<file path="config.mk">
export PLATFORM = ihp-sg13g2
export DESIGN_NAME = sp_pack_fifo
export DESIGN_NICKNAME = d
export VERILOG_FILES = /design/src/rtl/sp_fifo_pkg.sv /design/src/rtl/sp_fifo_packer.sv /design/src/rtl/sp_pack_fifo.sv
export SDC_FILE = /design/constraint.sdc
export NUM_CORES = 1
export LEC_CHECK = 0
export BUFFER_PORTS_ARGS = -buffer_cell sg13g2_buf_2
export CAP_MARGIN = 25
export CELL_PAD_IN_SITES_DETAIL_PLACEMENT = 1
export CELL_PAD_IN_SITES_GLOBAL_PLACEMENT = 2
export CORE_MARGIN = 20
export CORE_UTILIZATION = 54
export CTS_BUF_LIST = sg13g2_buf_4 sg13g2_buf_8
export DETAILED_ROUTE_END_ITERATION = 8
export GPL_ROUTABILITY_DRIVEN = 0
export PLACE_DENSITY = 0.95
export SETUP_SLACK_MARGIN = 0.02
export SYNTH_ARGS = -nofsm -noshare
export SYNTH_HDL_FRONTEND = slang
export SYNTH_SLANG_ARGS = --single-unit
</file>
<file path="constraint.sdc">
create_clock -name clk -period 3.9 [get_ports clk]
set_input_delay 0.585 -clock clk [delete_from_list [all_inputs] [get_ports clk]]
set_output_delay 0.585 -clock clk [all_outputs]
set_load 0.01 [all_outputs]
</file>
<file path="src/rtl/sp_fifo_pkg.sv">
// Shared definitions for the serial-to-parallel packing FIFO: default sizing,
// width helpers, parameter legality check and the occupancy-update encoding.
package sp_fifo_pkg;

    localparam int DEF_IN_W      = 1;
    localparam int DEF_OUT_W     = 16;
    localparam int DEF_DEPTH     = 64;
    localparam int DEF_MSB_FIRST = 1;

    typedef enum logic [1:0] {
        CNT_HOLD = 2'b00,
        CNT_POP  = 2'b01,
        CNT_PUSH = 2'b10,
        CNT_BOTH = 2'b11
    } cnt_op_e;

    function automatic int clog2(input int value);
        int r;
        r = 0;
        for (int i = 0; i < 31; i++) begin
            if ((32'sd1 << i) < value) r = i + 1;
        end
        return r;
    endfunction

    function automatic bit params_legal(input int in_w, input int out_w, input int depth);
        return (in_w > 0) && (out_w >= in_w) && ((out_w % in_w) == 0) &&
               (depth >= 2) && ((depth & (depth - 1)) == 0);
    endfunction

endpackage

</file>
<file path="src/rtl/sp_fifo_packer.sv">
// Beat packer: places IN_W-bit beats into an OUT_W-bit word and emits a
// combinational push strobe with the finished (or zero-padded) word.
module sp_packer
    import sp_fifo_pkg::*;
#(
    parameter  int IN_W      = DEF_IN_W,
    parameter  int OUT_W     = DEF_OUT_W,
    parameter  int MSB_FIRST = DEF_MSB_FIRST,
    localparam int RATIO     = OUT_W / IN_W,
    localparam int PW        = clog2(RATIO) + 1
) (
    input  logic             clk,
    input  logic             rst,
    input  logic [IN_W-1:0]  din,
    input  logic             wr_en,
    input  logic             flush,
    input  logic             full,
    output logic             push,
    output logic [OUT_W-1:0] word,
    output logic [PW-1:0]    pending
);

    logic [OUT_W-1:0] word_q;
    logic [OUT_W-1:0] word_ins;
    logic [PW-1:0]    pend_q;
    logic [PW-1:0]    pend_ins;
    logic             beat_ok;
    logic             flush_ok;

    // Unfilled slots of word_q are always zero, so a flush pads for free.
    always_comb begin
        beat_ok  = wr_en && !full;
        flush_ok = flush && !full;
        word_ins = word_q;
        for (int k = 0; k < RATIO; k++) begin
            if (beat_ok && (pend_q == PW'(k))) begin
                if (MSB_FIRST != 0) word_ins[OUT_W-1-k*IN_W -: IN_W] = din;
                else                word_ins[k*IN_W +: IN_W]         = din;
            end
        end
        pend_ins = pend_q + PW'(beat_ok);
        push     = (pend_ins == PW'(RATIO)) || (flush_ok && (pend_ins != '0));
    end

    always_ff @(posedge clk or posedge rst) begin
        if (rst) begin
            word_q <= '0;
            pend_q <= '0;
        end else if (push) begin
            word_q <= '0;
            pend_q <= '0;
        end else begin
            word_q <= word_ins;
            pend_q <= pend_ins;
        end
    end

    assign word    = word_ins;
    assign pending = pend_q;

endmodule

</file>
<file path="src/rtl/sp_pack_fifo.sv">
// Serial-to-parallel packing FIFO: beat packer feeding a DEPTH-word circular
// buffer with registered read data and sticky overflow/underflow flags.
module sp_pack_fifo
    import sp_fifo_pkg::*;
#(
    parameter  int IN_W      = DEF_IN_W,
    parameter  int OUT_W     = DEF_OUT_W,
    parameter  int DEPTH     = DEF_DEPTH,
    parameter  int MSB_FIRST = DEF_MSB_FIRST,
    localparam int RATIO     = OUT_W / IN_W,
    localparam int AW        = clog2(DEPTH),
    localparam int CW        = AW + 1,
    localparam int PW        = clog2(RATIO) + 1
) (
    input  logic             clk,
    input  logic             rst,
    input  logic [IN_W-1:0]  din,
    input  logic             wr_en,
    input  logic             flush,
    input  logic             rd_en,
    output logic [OUT_W-1:0] dout,
    output logic             full,
    output logic             empty,
    output logic [CW-1:0]    word_count,
    output logic [PW-1:0]    pending,
    output logic             overflow,
    output logic             underflow
);

    if (!params_legal(IN_W, OUT_W, DEPTH)) begin : g_bad_params
        $error("sp_pack_fifo: OUT_W must be a multiple of IN_W and DEPTH a power of 2 >= 2");
    end

    logic             push;
    logic [OUT_W-1:0] push_word;
    logic [OUT_W-1:0] mem [DEPTH];
    logic [AW-1:0]    wr_ptr;
    logic [AW-1:0]    rd_ptr;
    logic [CW-1:0]    count_q;
    logic             rd_ok;
    cnt_op_e          cnt_op;

    sp_packer #(
        .IN_W      (IN_W),
        .OUT_W     (OUT_W),
        .MSB_FIRST (MSB_FIRST)
    ) u_packer (
        .clk     (clk),
        .rst     (rst),
        .din     (din),
        .wr_en   (wr_en),
        .flush   (flush),
        .full    (full),
        .push    (push),
        .word    (push_word),
        .pending (pending)
    );

    // Flags come from the registered count, so a same-cycle read never frees room.
    assign full       = (count_q == CW'(DEPTH));
    assign empty      = (count_q == '0);
    assign word_count = count_q;
    assign rd_ok      = rd_en && !empty;

    always_comb begin
        cnt_op = CNT_HOLD;
        case ({push, rd_ok})
            2'b01:   cnt_op = CNT_POP;
            2'b10:   cnt_op = CNT_PUSH;
            2'b11:   cnt_op = CNT_BOTH;
            default: cnt_op = CNT_HOLD;
        endcase
    end

    always_ff @(posedge clk) begin
        if (push) mem[wr_ptr] <= push_word;
    end

    always_ff @(posedge clk or posedge rst) begin
        if (rst) begin
            dout <= '0;
        end else if (rd_ok) begin
            dout <= mem[rd_ptr];
        end
    end

    always_ff @(posedge clk or posedge rst) begin
        if (rst) begin
            wr_ptr    <= '0;
            rd_ptr    <= '0;
            count_q   <= '0;
            overflow  <= 1'b0;
            underflow <= 1'b0;
        end else begin
            if (push)  wr_ptr <= wr_ptr + AW'(1);
            if (rd_ok) rd_ptr <= rd_ptr + AW'(1);
            case (cnt_op)
                CNT_PUSH: count_q <= count_q + CW'(1);
                CNT_POP:  count_q <= count_q - CW'(1);
                default:  count_q <= count_q;
            endcase
            if ((wr_en || flush) && full) overflow <= 1'b1;
            if (rd_en && empty)           underflow <= 1'b1;
        end
    end

endmodule

</file>
# == Word level (Yosys, flattened, before mapping) ==
# Memories as Yosys holds them, arrays and structs flattened. A register that Yosys moved wholly into a read port is not among the register bits.
# Cells that the tools add are included.
# W data, S select, Z words.
# word_totals
memories,1
out_inout_bits,32
word_cells,87
inputBits,6
romBits,0
ram_bits,1024
latchBits,0
register_bits,42
# memory_table
name,depth,word_bits,read_ports,rd_ports_with_merged_regs,write_ports,line_no,source
mem,64,16,1,1,1,sp_pack_fifo.sv:36,logic [OUT_W-1:0] mem [DEPTH];
# classes
reduce_logical,30
div,0
shift,0
n_mul,0
magnitude_cmp,0
bitwise_logic,0
add_sub_neg,5
muxes,22
eq_ne,22
# ops
operator,count
$eq A5 B4 Y1 const B,8
$logic_and A1 B1 Y1,22
$eq A5 B3 Y1 const B,4
$mux W1,18
$mux W16,1
$pmux W7 S2,1
$add A6 B1 Y6 const B,2
$eq A5 B2 Y1 const B,2
$add A7 B1 Y7 const B,1
$eq A7 B7 Y1 const B,1
$logic_not A7 Y1,1
$sub A7 B1 Y7 const B,1
$eq A2 B2 Y1 const B,3
$pmux W2 S3,1
$add A5 B1 Y5,1
$eq A5 B1 Y1 const B,1
$eq A5 B5 Y1 const B,1
$logic_not A5 Y1,1
$mux W5,1
$reduce_bool A5 Y1,1
$eq A2 B1 Y1 const B,2
$logic_not A1 Y1,2
$logic_or A1 B1 Y1,2
$reduce_bool A2 Y1,1

# == Longest topological paths before layout ==
# Gate-level depths: netlist of run 1.
# depth
word_depth,11
mapped_depth,15

# == Hierarchy ==
# Synthesis of run 1 repeated with hierarchy kept, for this count alone.
# unflattened
cells_unflattened,3626
area_unflattened_um2,92806.4
# by_module_without_submodules
mod,area_each_um2,cells_each,n_inst
sp_pack_fifo,90540.8,3479,1
sp_packer,2265.6,147,1

# == Least setup slack after synthesis of run 1 ==
# No wires, ideal clock.
# synth_timing
path_kind,input to register
from,in flush
to,mem mem[24][10] (netlist bit)
stages,11
arrival_time_ns,1.717
path_buffers,5
slack_ns,2.060
setup_ns,0.123
required_ns,3.777
cell_sequence,inv_2 > mux2_1 > a221oi_1 > o21ai_1 > buf_8 > buf_16 > buf_16 > nor3_2 > buf_8 > buf_16 > mux2_2
# synth_via
elab_chain_cells,5
# synth_lines
element,line_no,source
start: declaration,sp_pack_fifo.sv:19,"input logic flush,"
$logic_and A1 B1 Y1,sp_fifo_packer.sv:33,flush_ok = flush && !full;
$logic_and A1 B1 Y1,sp_fifo_packer.sv:42,push = (pend_ins == PW'(RATIO)) || (flush_ok && (pend_ins != '0));
$logic_or A1 B1 Y1,sp_fifo_packer.sv:42,
$mux W1,sp_pack_fifo.sv:76,if (push) mem[wr_ptr] <= push_word;
$mux W1 (not written as such),sp_pack_fifo.sv:76,
end: declaration,sp_pack_fifo.sv:36,
# Every way passes these cells.

# == Worst setup path in the final report of run 1 ==
# layout_timing
from,reg count_q[2] (netlist: word_count[2])
to,mem mem[53][11] (netlist bit)
# layout_via
elab_chain_cells,9
word_cells_on_any_way,13
# layout_lines
element,line_no,source
start: declaration,sp_pack_fifo.sv:39,logic [CW-1:0] count_q;
start signal: assignment,sp_pack_fifo.sv:98,CNT_PUSH: count_q <= count_q + CW'(1);
start signal: assignment,sp_pack_fifo.sv:99,CNT_POP: count_q <= count_q - CW'(1);
start signal: assignment,sp_pack_fifo.sv:100,default: count_q <= count_q;
$eq A7 B7 Y1 (*),sp_pack_fifo.sv:60,assign full = (count_q == CW'(DEPTH));
$logic_not A1 Y1 (*),"sp_fifo_packer.sv:32, sp_fifo_packer.sv:33",
$logic_and A1 B1 Y1,sp_fifo_packer.sv:32,beat_ok = wr_en && !full;
$add A5 B1 Y5,sp_fifo_packer.sv:41,pend_ins = pend_q + PW'(beat_ok);
$reduce_bool A5 Y1,sp_fifo_packer.sv:42,
$logic_and A1 B1 Y1,sp_fifo_packer.sv:42,
$logic_or A1 B1 Y1,sp_fifo_packer.sv:42,
$mux W1,sp_pack_fifo.sv:76,
$mux W1 (not written as such),sp_pack_fifo.sv:76,
# Mark *: on every way between the ends. The rest lies on a longest branch, timed or not.

==> out/metrics.cfg, run 1 <==
[critical_path]
criticalPathCategory = flip-flop to flip-flop
r2r-end = mem[53][11]
critical-path-top-delay-family = simple AND/OR/NAND/NOR gates
rrSetupSlack_ns = 0.87
critPathLaunchType = flip-flop
startpoint = word_count[2]
reg2reg_depth = 10
worst_ep_arrival_time_ns = 3.36
critPathMaxFanout = 8
critPathSlowestCell = nor3_1
required_ns = 4.23
crit_chain = nor4_2, nand3_1, nor3_2, o21ai_1, buf_1, buf_1, buf_1, nor3_1, buf_1, mux2_1
r2r_start = word_count[2]
crit_top_cell = buf_1
path_buf_inv = 4
critPathCaptureType = flip-flop
max_stage_delay_ns = 0.59

[die]
die_h_um = 462
start_util = 0.549
die_w_um = 462
die_area_um2 = 214000
tap_cells = 0
fp-row-count = 110
io_pins = 38
fp.coreArea_um2 = 175000

[drt]
final_antenna_net_count = 0
post_drt_via_cell_ratio = 6.21
drtIter0Drc = 1441
routed_wl_um = 187000
remaining_drc_errors = 0
dr.pass1.iters = 5
wire_per_inst_um = 39.3
vias = 29500

[sta]
skew_ns = 0.0263
slew_headroom = 0.685
worst_slack_ns = 0.872
min_period_ns = 3.03
hold_viol = 0
tightest_slew_ns = 0.791
timing.fmax_mhz = 330
worst_hold_slack_ns = 0.284
rsz0062_at_grt = false
setup_viol = 0
fin_setup_tns_ns = 0
slew_viol_final = 0
drv_fanout = 2
fin_crit_sh = 0.776

[min_path]
min_path_type = flip-flop to flip-flop
holdPathStages = 2
min_to = overflow
worstHoldStart = overflow

[global_routing]
grt_start_max_net_pins = 17
overflow = 0
grt_antenna_before_repair = 1
grt_use_total = 0.111
grt_pass1_vias = 33000
grt_first_pass_wirelength_um = 272000

[synthesis]
seq_area_frac_synth = 0.551
syn_avg_cell_area_um2 = 28.1
syn_area_um2 = 96200
yosys-top-cells-area = dfrbpq_1 55%, mux2_1 17%, mux4_1 9.7%
synth-seq-cells = 1082
yosys.area.top_type = dfrbpq_1
synthCells = 3422
ys_warn_count = 1
synth_flop_cell = dfrbpq_1
synth_common_cells = 1082 x dfrbpq_1, 903 x mux2_1, 246 x mux4_1, 178 x mux2_2, 93 x buf_8
synth.top_cell.area_share = 0.551
post-synth-top-count-cell = dfrbpq_1
ys_types = 36

[outcome]
outcome = finished, violations left
violations = fanout limit

[cts]
postCtsHoldBufs = 0
cts_setup_buffers = 0
cts_max_level = 5
clock_latency_ns = 0.47
clk_pin_slew_ns = 0.03
ctsResizeCount = 0
cts-root-buf = buf_8
cts_tree = done
clock_path_buffers = 4
cts.sinks = 1082
cts_buffers = 185

[placed_design]
hpwl_um = 142000
place_ws_ns = 0.782
portBuffers = 37

[power_and_ir_drop]
totalPowerFinal_mw = 31.2
cellPowerDensity_nw_per_um2 = 299
p_leak_nw = 4650
ir_worst_vdd_mv = 4.49

[layout]
syn_to_final_growth_pct = 8.27
drive_gt1_frac = 0.105
fin_nets = 4748
finish.utilization = 0.594

[job]
maxCapViolCount = 0

==> logic make-up after synthesis <==
logic type,after synthesis,share of synthesized area
other,1,0.0000754
DFF,1082,0.551
muxes,1327,0.305
xor gates and xnor gates,20,0.00302
AOI/OAI and AO/OA,160,0.0169
buffers and inverters,437,0.0851
and+or+nand+nor,395,0.0392
==> through the flow <==
stage | cell area [µm²] | cells
final | 104000 | 4751
after global routing | 104000 | 4750
after CTS | 104000 | 4750
after detailed placement | 99600 | 4555
after global placement | 99600 | 4555
after floorplan | 104000 | 4445
==> how the worst max path moves through the flow <==
stage	to	slack (ns)	depth (start not counted)
floorplan	mem[24][10]	2.06	11
global placement	mem[62][13]	0.84	11
detailed placement	mem[53][12]	0.78	11
CTS	mem[53][12]	0.80	10
global route	mem[53][11]	0.59	10
finish	mem[53][11]	0.87	10
==> power breakdown <==
group	total (mW)	switching, mW	internal [mW]
combinational	7.53	3.37	4.16
clock	6.53	2.88	3.65
sequential	17.1	0.541	16.6
==> final cells by class <==
| class | count | area, µm² |
|---|---|---|
| Antenna cell | 1 | 5.44 |
| Clock buffer | 193 | 4550 |
| Clock inverter | 2 | 18.1 |
| Fill cell | 9772 | 71100 |
| Inverter | 24 | 169 |
| Multi-Input combinational cell | 1902 | 35000 |
| Sequential cell | 1082 | 53000 |
| Tie cell | 1024 | 7430 |
| Timing Repair Buffer | 523 | 3970 |
==> worst min-delay path, stage by stage, from the launching register on <==
cell,delay (ns)
dfrbpq_1,0.18
inv_1,0.03
o21ai_1,0.04
==> placed cells by master (no fill, tap or decap) <==
master	n
nor4_2	13
inv_2	4
xor2_1	6
buf_1	442
nand2_1	63
tiehi	1024
nor3_2	22
antennanp	1
or4_1	6
nand4_1	13
mux4_1	246
buf_8	194
a22oi_1	80
mux2_1	903
a221oi_1	3
nand3_1	24
nor2b_1	26
nand2b_1	39
buf_2	77
or2_1	15
and3_1	3
nor4_1	11
dfrbpq_1	1082
mux2_2	178
nand3b_1	4
nor2_1	73
or3_1	3
o21ai_1	56
nor3_1	50
a21oi_1	17
a21o_1	4
inv_1	15
xnor2_1	14
inv_4	7
and2_1	30
buf_4	3
==> sequential cells by signal, summed over array words and instances, names as in the netlist <==
signal and flops:
u_packer.pending 5, underflow 1, rd_ptr 6, mem 1024
u_packer.word_q 16, word_count 7, overflow 1, wr_ptr 6
dout 16
==> metal layers <==
layer   GRT usage  vias to the layer above  wire length, µm
Metal3      0.186                      326            85700
Metal1          -                    15200                -
Metal4    0.00182                        0             2780
Metal5          0                        -                0
Metal2      0.264                    14000            98100
(Power assumes the default switching activity.)
==> run 2, diff against run 1 <==
--- a/config.mk
+++ b/config.mk
@@ -5,16 +5,17 @@
 export SDC_FILE = /design/constraint.sdc
 export NUM_CORES = 1
 export LEC_CHECK = 0
+export ABC_AREA = 1
 export BUFFER_PORTS_ARGS = -buffer_cell sg13g2_buf_2
 export CAP_MARGIN = 25
 export CELL_PAD_IN_SITES_DETAIL_PLACEMENT = 1
 export CELL_PAD_IN_SITES_GLOBAL_PLACEMENT = 2
 export CORE_MARGIN = 20
-export CORE_UTILIZATION = 54
+export CORE_UTILIZATION = 39
 export CTS_BUF_LIST = sg13g2_buf_4 sg13g2_buf_8
 export DETAILED_ROUTE_END_ITERATION = 8
 export GPL_ROUTABILITY_DRIVEN = 0
-export PLACE_DENSITY = 0.95
+export PLACE_DENSITY = 0.9
 export SETUP_SLACK_MARGIN = 0.02
 export SYNTH_ARGS = -nofsm -noshare
 export SYNTH_HDL_FRONTEND = slang
==> constraint.sdc (replaced) <==
create_clock -name clk -period 2.7 [get_ports clk]
set_input_delay 0.405 -clock clk [delete_from_list [all_inputs] [get_ports clk]]
set_output_delay 0.405 -clock clk [all_outputs]
set_load 0.01 [all_outputs]
==> out/metrics.cfg, run 2 <==
[outcome]
outcome = finished, violations left
violations = fanout limit

[layout]
final_common_cell = nand2_1
fin_nets = 7332  ; +54%
diodes = 0  ; -1
syn_to_final_growth_pct = 15.1
regMostFlops = mem
drive_gt1_frac = 0.0650  ; -0.0398
largest_register_ffs = 1024  ; unchanged
reg_top3 = mem x1024, dout x16, u_packer.word_q x16
instances_no_fill = 7335  ; +54%
mostFrequentLayoutCells = 1297 x nand2_1, 1110 x o21ai_1, 1082 x dfrbpq_1
finish.utilization = 0.452  ; -0.143

[synthesis]
ys_types = 34  ; -5.6%
synth_flop_cell = dfrbpq_1
synthCells = 5731  ; +67%
ys_warn_count = 1  ; unchanged
yosys.area.top_type = dfrbpq_1
syn_area_um2 = 93800  ; -2.4%
seq_area_frac_synth = 0.565  ; +0.0138
synth.top_cell.area_share = 0.565  ; +0.0138
synth-seq-cells = 1082  ; unchanged
synth_common_cells = 1298 x nand2_1, 1110 x o21ai_1, 1082 x dfrbpq_1, 620 x nand3_1, 458 x nand2b_1
yosys-top-cells-area = dfrbpq_1 56%, o21ai_1 11%, nand2_1 10%
syn_avg_cell_area_um2 = 16.4  ; -42%
post-synth-top-count-cell = nand2_1

[drt]
wl_metal2_um = 125000  ; +28%
dr.pass1.iters = 5  ; unchanged
drtIter0Drc = 2128  ; +48%
remaining_drc_errors = 0  ; unchanged
routed.top_layer = Metal5
vias = 43900  ; +49%
route.metal4.wl_um = 7110  ; +160%
final_antenna_net_count = 0  ; unchanged
routed_wl_um = 234000  ; +25%
post_drt_via_cell_ratio = 5.99  ; -3.7%
route.metal3.wl_um = 102000  ; +19%
wire_per_inst_um = 31.9  ; -19%

[die]
tap_cells = 0  ; unchanged
start_util = 0.393  ; -0.156
die_w_um = 531  ; +15%
die_h_um = 531  ; +15%
fp.coreArea_um2 = 239000  ; +36%
io_pins = 38  ; unchanged
die_area_um2 = 281000  ; +32%
fp-row-count = 129  ; +17%

[power_and_ir_drop]
p_seq_frac = 0.524  ; -0.025
switching_share = 0.297  ; +0.0789
switching_power_mw = 13.8  ; +100%
cellPowerDensity_nw_per_um2 = 432  ; +44%
ir_worst_vdd_mv = 15.3  ; +240%
p_leak_nw = 7950  ; +71%
p_int_mw = 32.8  ; +35%
p_comb_frac = 0.270  ; +0.028
clockPowerShare = 0.206  ; -0.004

[global_routing]
overflow = 0  ; unchanged
grt_use_total = 0.105  ; -0.00592
grt_pass1_vias = 45500  ; +38%
grt_first_pass_wirelength_um = 346000  ; +27%
grt_antenna_before_repair = 3  ; +2
grt_start_max_net_pins = 17  ; unchanged

[sta]
worst_hold_slack_ns = 0.163  ; -0.121 ns
slew_headroom = 0.693  ; +0.00802
fin_setup_tns_ns = 0  ; unchanged
min_period_ns = 2.45  ; -0.583 ns
tightest_slew_ns = 0.770  ; -0.0201 ns
worst_slack_ns = 0.255  ; -0.617 ns
skew_ns = 0.0561  ; +0.0299 ns
setup_viol = 0  ; unchanged
drv_fanout = 1  ; -1
timing.fmax_mhz = 409  ; +24%
fin_crit_sh = 0.906  ; +0.129
slew_viol_final = 0  ; unchanged
hold_viol = 0  ; unchanged
rsz0062_at_grt = true

[placed_design]
place_ws_ns = 0.183  ; -0.599 ns
portBuffers = 37  ; unchanged
hpwl_um = 182000  ; +28%
dp.cells = 7135  ; +57%

[cts]
cts_max_level = 5  ; unchanged
cts_buffers = 185  ; unchanged
clk_pin_slew_ns = 0.03  ; about the same
cts_tree = done
clock_path_buffers = 4  ; unchanged
clock_latency_ns = 0.51  ; +0.04 ns
cts.sinks = 1082  ; unchanged
cts-root-buf = buf_8

[min_path]
holdPathStages = 3  ; +1
min_to = overflow
worstHoldStart = flush
min_path_type = primary input to flip-flop

[critical_path]
r2r_start = rd_ptr[0]
critPathMaxFanout = 8  ; unchanged
required_ns = 3.08  ; -1.15 ns
critPathSlowestCell = dfrbpq_1
reg2reg_depth = 13  ; +3
r2r-end = dout[7]
worst_ep_arrival_time_ns = 2.83  ; -0.53 ns
critPathLaunchType = flip-flop
critPathCaptureType = flip-flop
criticalPathCategory = flip-flop to flip-flop
max_stage_delay_ns = 0.23  ; -0.36 ns
crit_top_cell = nand3_1
crit_chain = buf_1, buf_2, buf_1, buf_1, buf_1, nand2b_1, nand3_1, nand3_1, nand3_1, nand3_1, nand3_1, a21oi_1, a21o_1
rrSetupSlack_ns = 0.25  ; -0.62 ns

[job]
maxCapViolCount = 0  ; unchanged

run 2: kinds of logic after synthesis:
logic type | synth area share
buffers and inverters | 0.0698
XOR/XNOR | 0.00247
multiplexers | 0.00155
other | 0.0000773
AND/OR/NAND/NOR | 0.219
flip-flops | 0.565
AO/OA/AOI/OAI | 0.143
run 2: critical path: cells and delay by family (launching register included):
| kind | cells | cell delay (ns) |
|---|---|---|
| AOI/OAI and AO/OA | 2 | 0.22 |
| buffers and inverters | 5 | 1.10 |
| DFF | 1 | 0.23 |
| and+or+nand+nor | 6 | 0.81 |
run 2: worst max-delay path by stage:
stage             startpoint          end  slack, ns
5_1_grt        word_count[4]   mem[63][7]       0.01
6_report           rd_ptr[0]      dout[7]       0.25
3_3_place_gp           wr_en   mem[63][2]       0.25
3_5_place_dp           wr_en  mem[27][10]       0.18
2_1_floorplan          wr_en  mem[31][10]       0.83
4_1_cts        word_count[4]    mem[6][1]       0.24
run 2: area by class of cell:
class                           instances  area (µm²)
Timing Repair Buffer                 1012        8460
Sequential cell                      1082       53000
Clock buffer                          193        4550
Inverter                               39         220
Tie cell                             1024        7430
Fill cell                           16700      131000
Multi-Input combinational cell       3982       34300
Clock inverter                          3        21.8
run 2: timing repair:
item                                   4_1_cts  5_1_grt
setup buffers                                0        3
setup endpoints to repair                    0       67
endpoints found under the hold margin        0        1
hold buffers                                 0        1
gates resized for setup                      0        4
run 2: layer usage:
metal,up-vias,global-route usage
Metal3,784,0.167
Metal1,22300,-
Metal5,-,0
Metal4,11,0.00397
Metal2,20900,0.259
run 2: power by group through the flow:
stage / clock, mW / combinational [mW] / sequential (mW)
floorplan: 0 / 7.24 / 24.3
finish: 9.61 / 12.6 / 24.4
detailed placement: 0 / 12.4 / 24.6
global placement: 0 / 12.2 / 24.6
CTS: 9.65 / 12.5 / 24.4
global route: 10.3 / 13.9 / 24.5
run 2: through the flow:
stage / area, µm² / power, mW
after CTS: 108000 / 46.6
after floorplan: 101000 / 31.5
after detailed placement: 103000 / 37.1
after global routing: 108000 / 48.7
final: 108000 / 46.7
after global placement: 103000 / 36.8
==> run 3, diff against run 2 <==
--- a/config.mk
+++ b/config.mk
@@ -10,6 +10,7 @@
 export CAP_MARGIN = 25
 export CELL_PAD_IN_SITES_DETAIL_PLACEMENT = 1
 export CELL_PAD_IN_SITES_GLOBAL_PLACEMENT = 2
+export CORE_ASPECT_RATIO = 1.1
 export CORE_MARGIN = 20
 export CORE_UTILIZATION = 39
 export CTS_BUF_LIST = sg13g2_buf_4 sg13g2_buf_8
==> out/metrics.cfg, run 3 (synthesized netlist as in run 2, its figures left out) <==
[die]
fp.coreArea_um2 = 239000  ; -0.17%
start_util = 0.393  ; +0.000654
io_pins = 38  ; unchanged
fp-row-count = 135  ; +4.7%
die_h_um = 554  ; +4.5%
tap_cells = 0  ; unchanged
die_w_um = 508  ; -4.3%
die_area_um2 = 282000  ; about the same

[layout]
finish.utilization = 0.454  ; +0.00168
final_common_cell = nand2_1
diodes = 0  ; unchanged
drive_gt1_frac = 0.0719  ; +0.00684
fill_cells = 16600  ; -0.63%
regMostFlops = mem
syn_to_final_growth_pct = 15.3
fin_nets = 7303  ; -0.40%
reg_top3 = mem x1024, dout x16, u_packer.word_q x16
mostFrequentLayoutCells = 1297 x nand2_1, 1110 x o21ai_1, 1082 x dfrbpq_1
largest_register_ffs = 1024  ; unchanged

[min_path]
min_path_type = primary input to flip-flop
holdPathStages = 3  ; unchanged

[drt]
final_antenna_net_count = 0  ; unchanged
dr.pass1.iters = 4  ; -1
wl_metal2_um = 125000  ; -0.43%
remaining_drc_errors = 0  ; unchanged
drtIter0Drc = 2161  ; +1.6%
post_drt_via_cell_ratio = 5.97  ; -0.23%
route.metal3.wl_um = 102000  ; +0.13%
routed_wl_um = 233000  ; -0.43%
vias = 43600  ; -0.64%
wire_per_inst_um = 31.9  ; about the same
route.metal4.wl_um = 6220  ; -13%

[cts]
cts_tree = done
clock_path_buffers = 4  ; unchanged
cts.sinks = 1082  ; unchanged
cts_max_level = 5  ; unchanged
postCtsHoldBufs = 0  ; unchanged
cts_buffers = 185  ; unchanged
cts-root-buf = buf_8
clk_pin_slew_ns = 0.03  ; about the same
clock_latency_ns = 0.48  ; -0.03 ns

[sta]
fin_setup_tns_ns = 0  ; unchanged
fin_crit_sh = 0.919  ; +0.0130
drv_fanout = 1  ; unchanged
tightest_slew_ns = 0.780  ; +0.00911 ns
slew_headroom = 0.689  ; -0.00363
min_period_ns = 2.48  ; +0.0350 ns
hold_viol = 0  ; unchanged
slew_viol_final = 0  ; unchanged
timing.fmax_mhz = 403  ; -1.4%
rsz0062_at_grt = false
skew_ns = 0.0206  ; -0.0356 ns
setup_viol = 0  ; unchanged

[critical_path]
required_ns = 3.03  ; -0.05 ns
critPathSlowestCell = dfrbpq_1
critPathLaunchType = flip-flop
criticalPathCategory = flip-flop to flip-flop
critPathCaptureType = flip-flop
critPathMaxFanout = 8  ; unchanged
crit_chain = nor2_2, nand2_2, nor2_2, nor2b_2, nand3_1, xnor2_1, nor2_2, nand2_2, nand2_2, nand2_2, nor2_2, inv_2, nor3_2, buf_4, nand2_1, buf_2, buf_1, o21ai_1
worst_ep_arrival_time_ns = 2.81  ; -0.02 ns
max_stage_delay_ns = 0.25  ; +0.02 ns
reg2reg_depth = 18  ; +5

[global_routing]
grt_start_max_net_pins = 17  ; unchanged
overflow = 0  ; unchanged
grt_use_total = 0.105  ; -0.000648
grt_first_pass_wirelength_um = 346000  ; -0.13%
grt_pass1_vias = 45600  ; +0.24%
grt_antenna_before_repair = 1  ; -2

[placed_design]
portBuffers = 37  ; unchanged
hpwl_um = 180000  ; -1.1%

[power_and_ir_drop]
ir_worst_vdd_mv = 24.7  ; +61%
cellPowerDensity_nw_per_um2 = 432  ; -0.10%
p_leak_nw = 7930  ; -0.30%
totalPowerFinal_mw = 46.7  ; +0.10%

[outcome]
outcome = finished, violations left
violations = fanout limit

[job]
maxCapViolCount = 0  ; unchanged

==> run 3: layer usage <==
layer,vias up,GRT usage,part of all wire
Metal1,22200,-,-
Metal2,20800,0.255,0.54
Metal3,703,0.167,0.44
Metal4,11,0.00340,0.027
Metal5,-,0.000395,0.0014
==> run 3: metrics by stage <==
stage,instance area [µm²],hold WS (ns),setup slack [ns],std cells
after floorplan,101000,0.265,0.831,6754
after global placement,104000,0.273,0.171,7107
after global routing,108000,0.0366,0.0231,7305
after detailed placement,104000,0.277,0.125,7107
final,108000,0.142,0.220,7305
after CTS,108000,0.0536,0.174,7302
==> run 3: cell type report <==
type | instances | area (µm²) | area share
Timing Repair Buffer | 983 | 8660 | 0.0800
Tie cell | 1024 | 7430 | 0.0687
Clock buffer | 195 | 4600 | 0.0425
Sequential cell | 1082 | 53000 | 0.490
Multi-Input combinational cell | 3982 | 34300 | 0.317
Inverter | 39 | 220 | 0.00203
==> run 3: final timing paths <==
path	end	start	slack [ns]
worst max-delay path	mem[58][7]	word_count[3]	0.22
worst min-delay path	overflow	flush	0.14
worst max register to register	mem[58][7]	word_count[3]	0.22
worst min register to register	mem[32][5]	mem[32][5]	0.29
max in group asynchronous	u_packer.word_q[14]	rst	1.73
min in group asynchronous	dout[12]	rst	0.45
==> run 3: what timing repair did <==
action | 4_1_cts | 5_1_grt
setup buffers | 0 | 3
resized for setup | 0 | 3
setup endpoints to repair | 0 | 31
==> run 3: power breakdown <==
group,internal [mW],total [mW],switching [mW]
sequential,23.7,24.4,0.679
clock,5.33,9.61,4.28
combinational,3.89,12.7,8.83
total,32.9,46.7,13.8
==> run 3: worst max-delay path: cells and delay by family, from the launching register on <==
family | cells | cell delay [ns]
xor+xnor | 1 | 0.16
buf+inv | 4 | 0.62
compound gates | 1 | 0.13
simple gates | 12 | 1.17
flops | 1 | 0.25
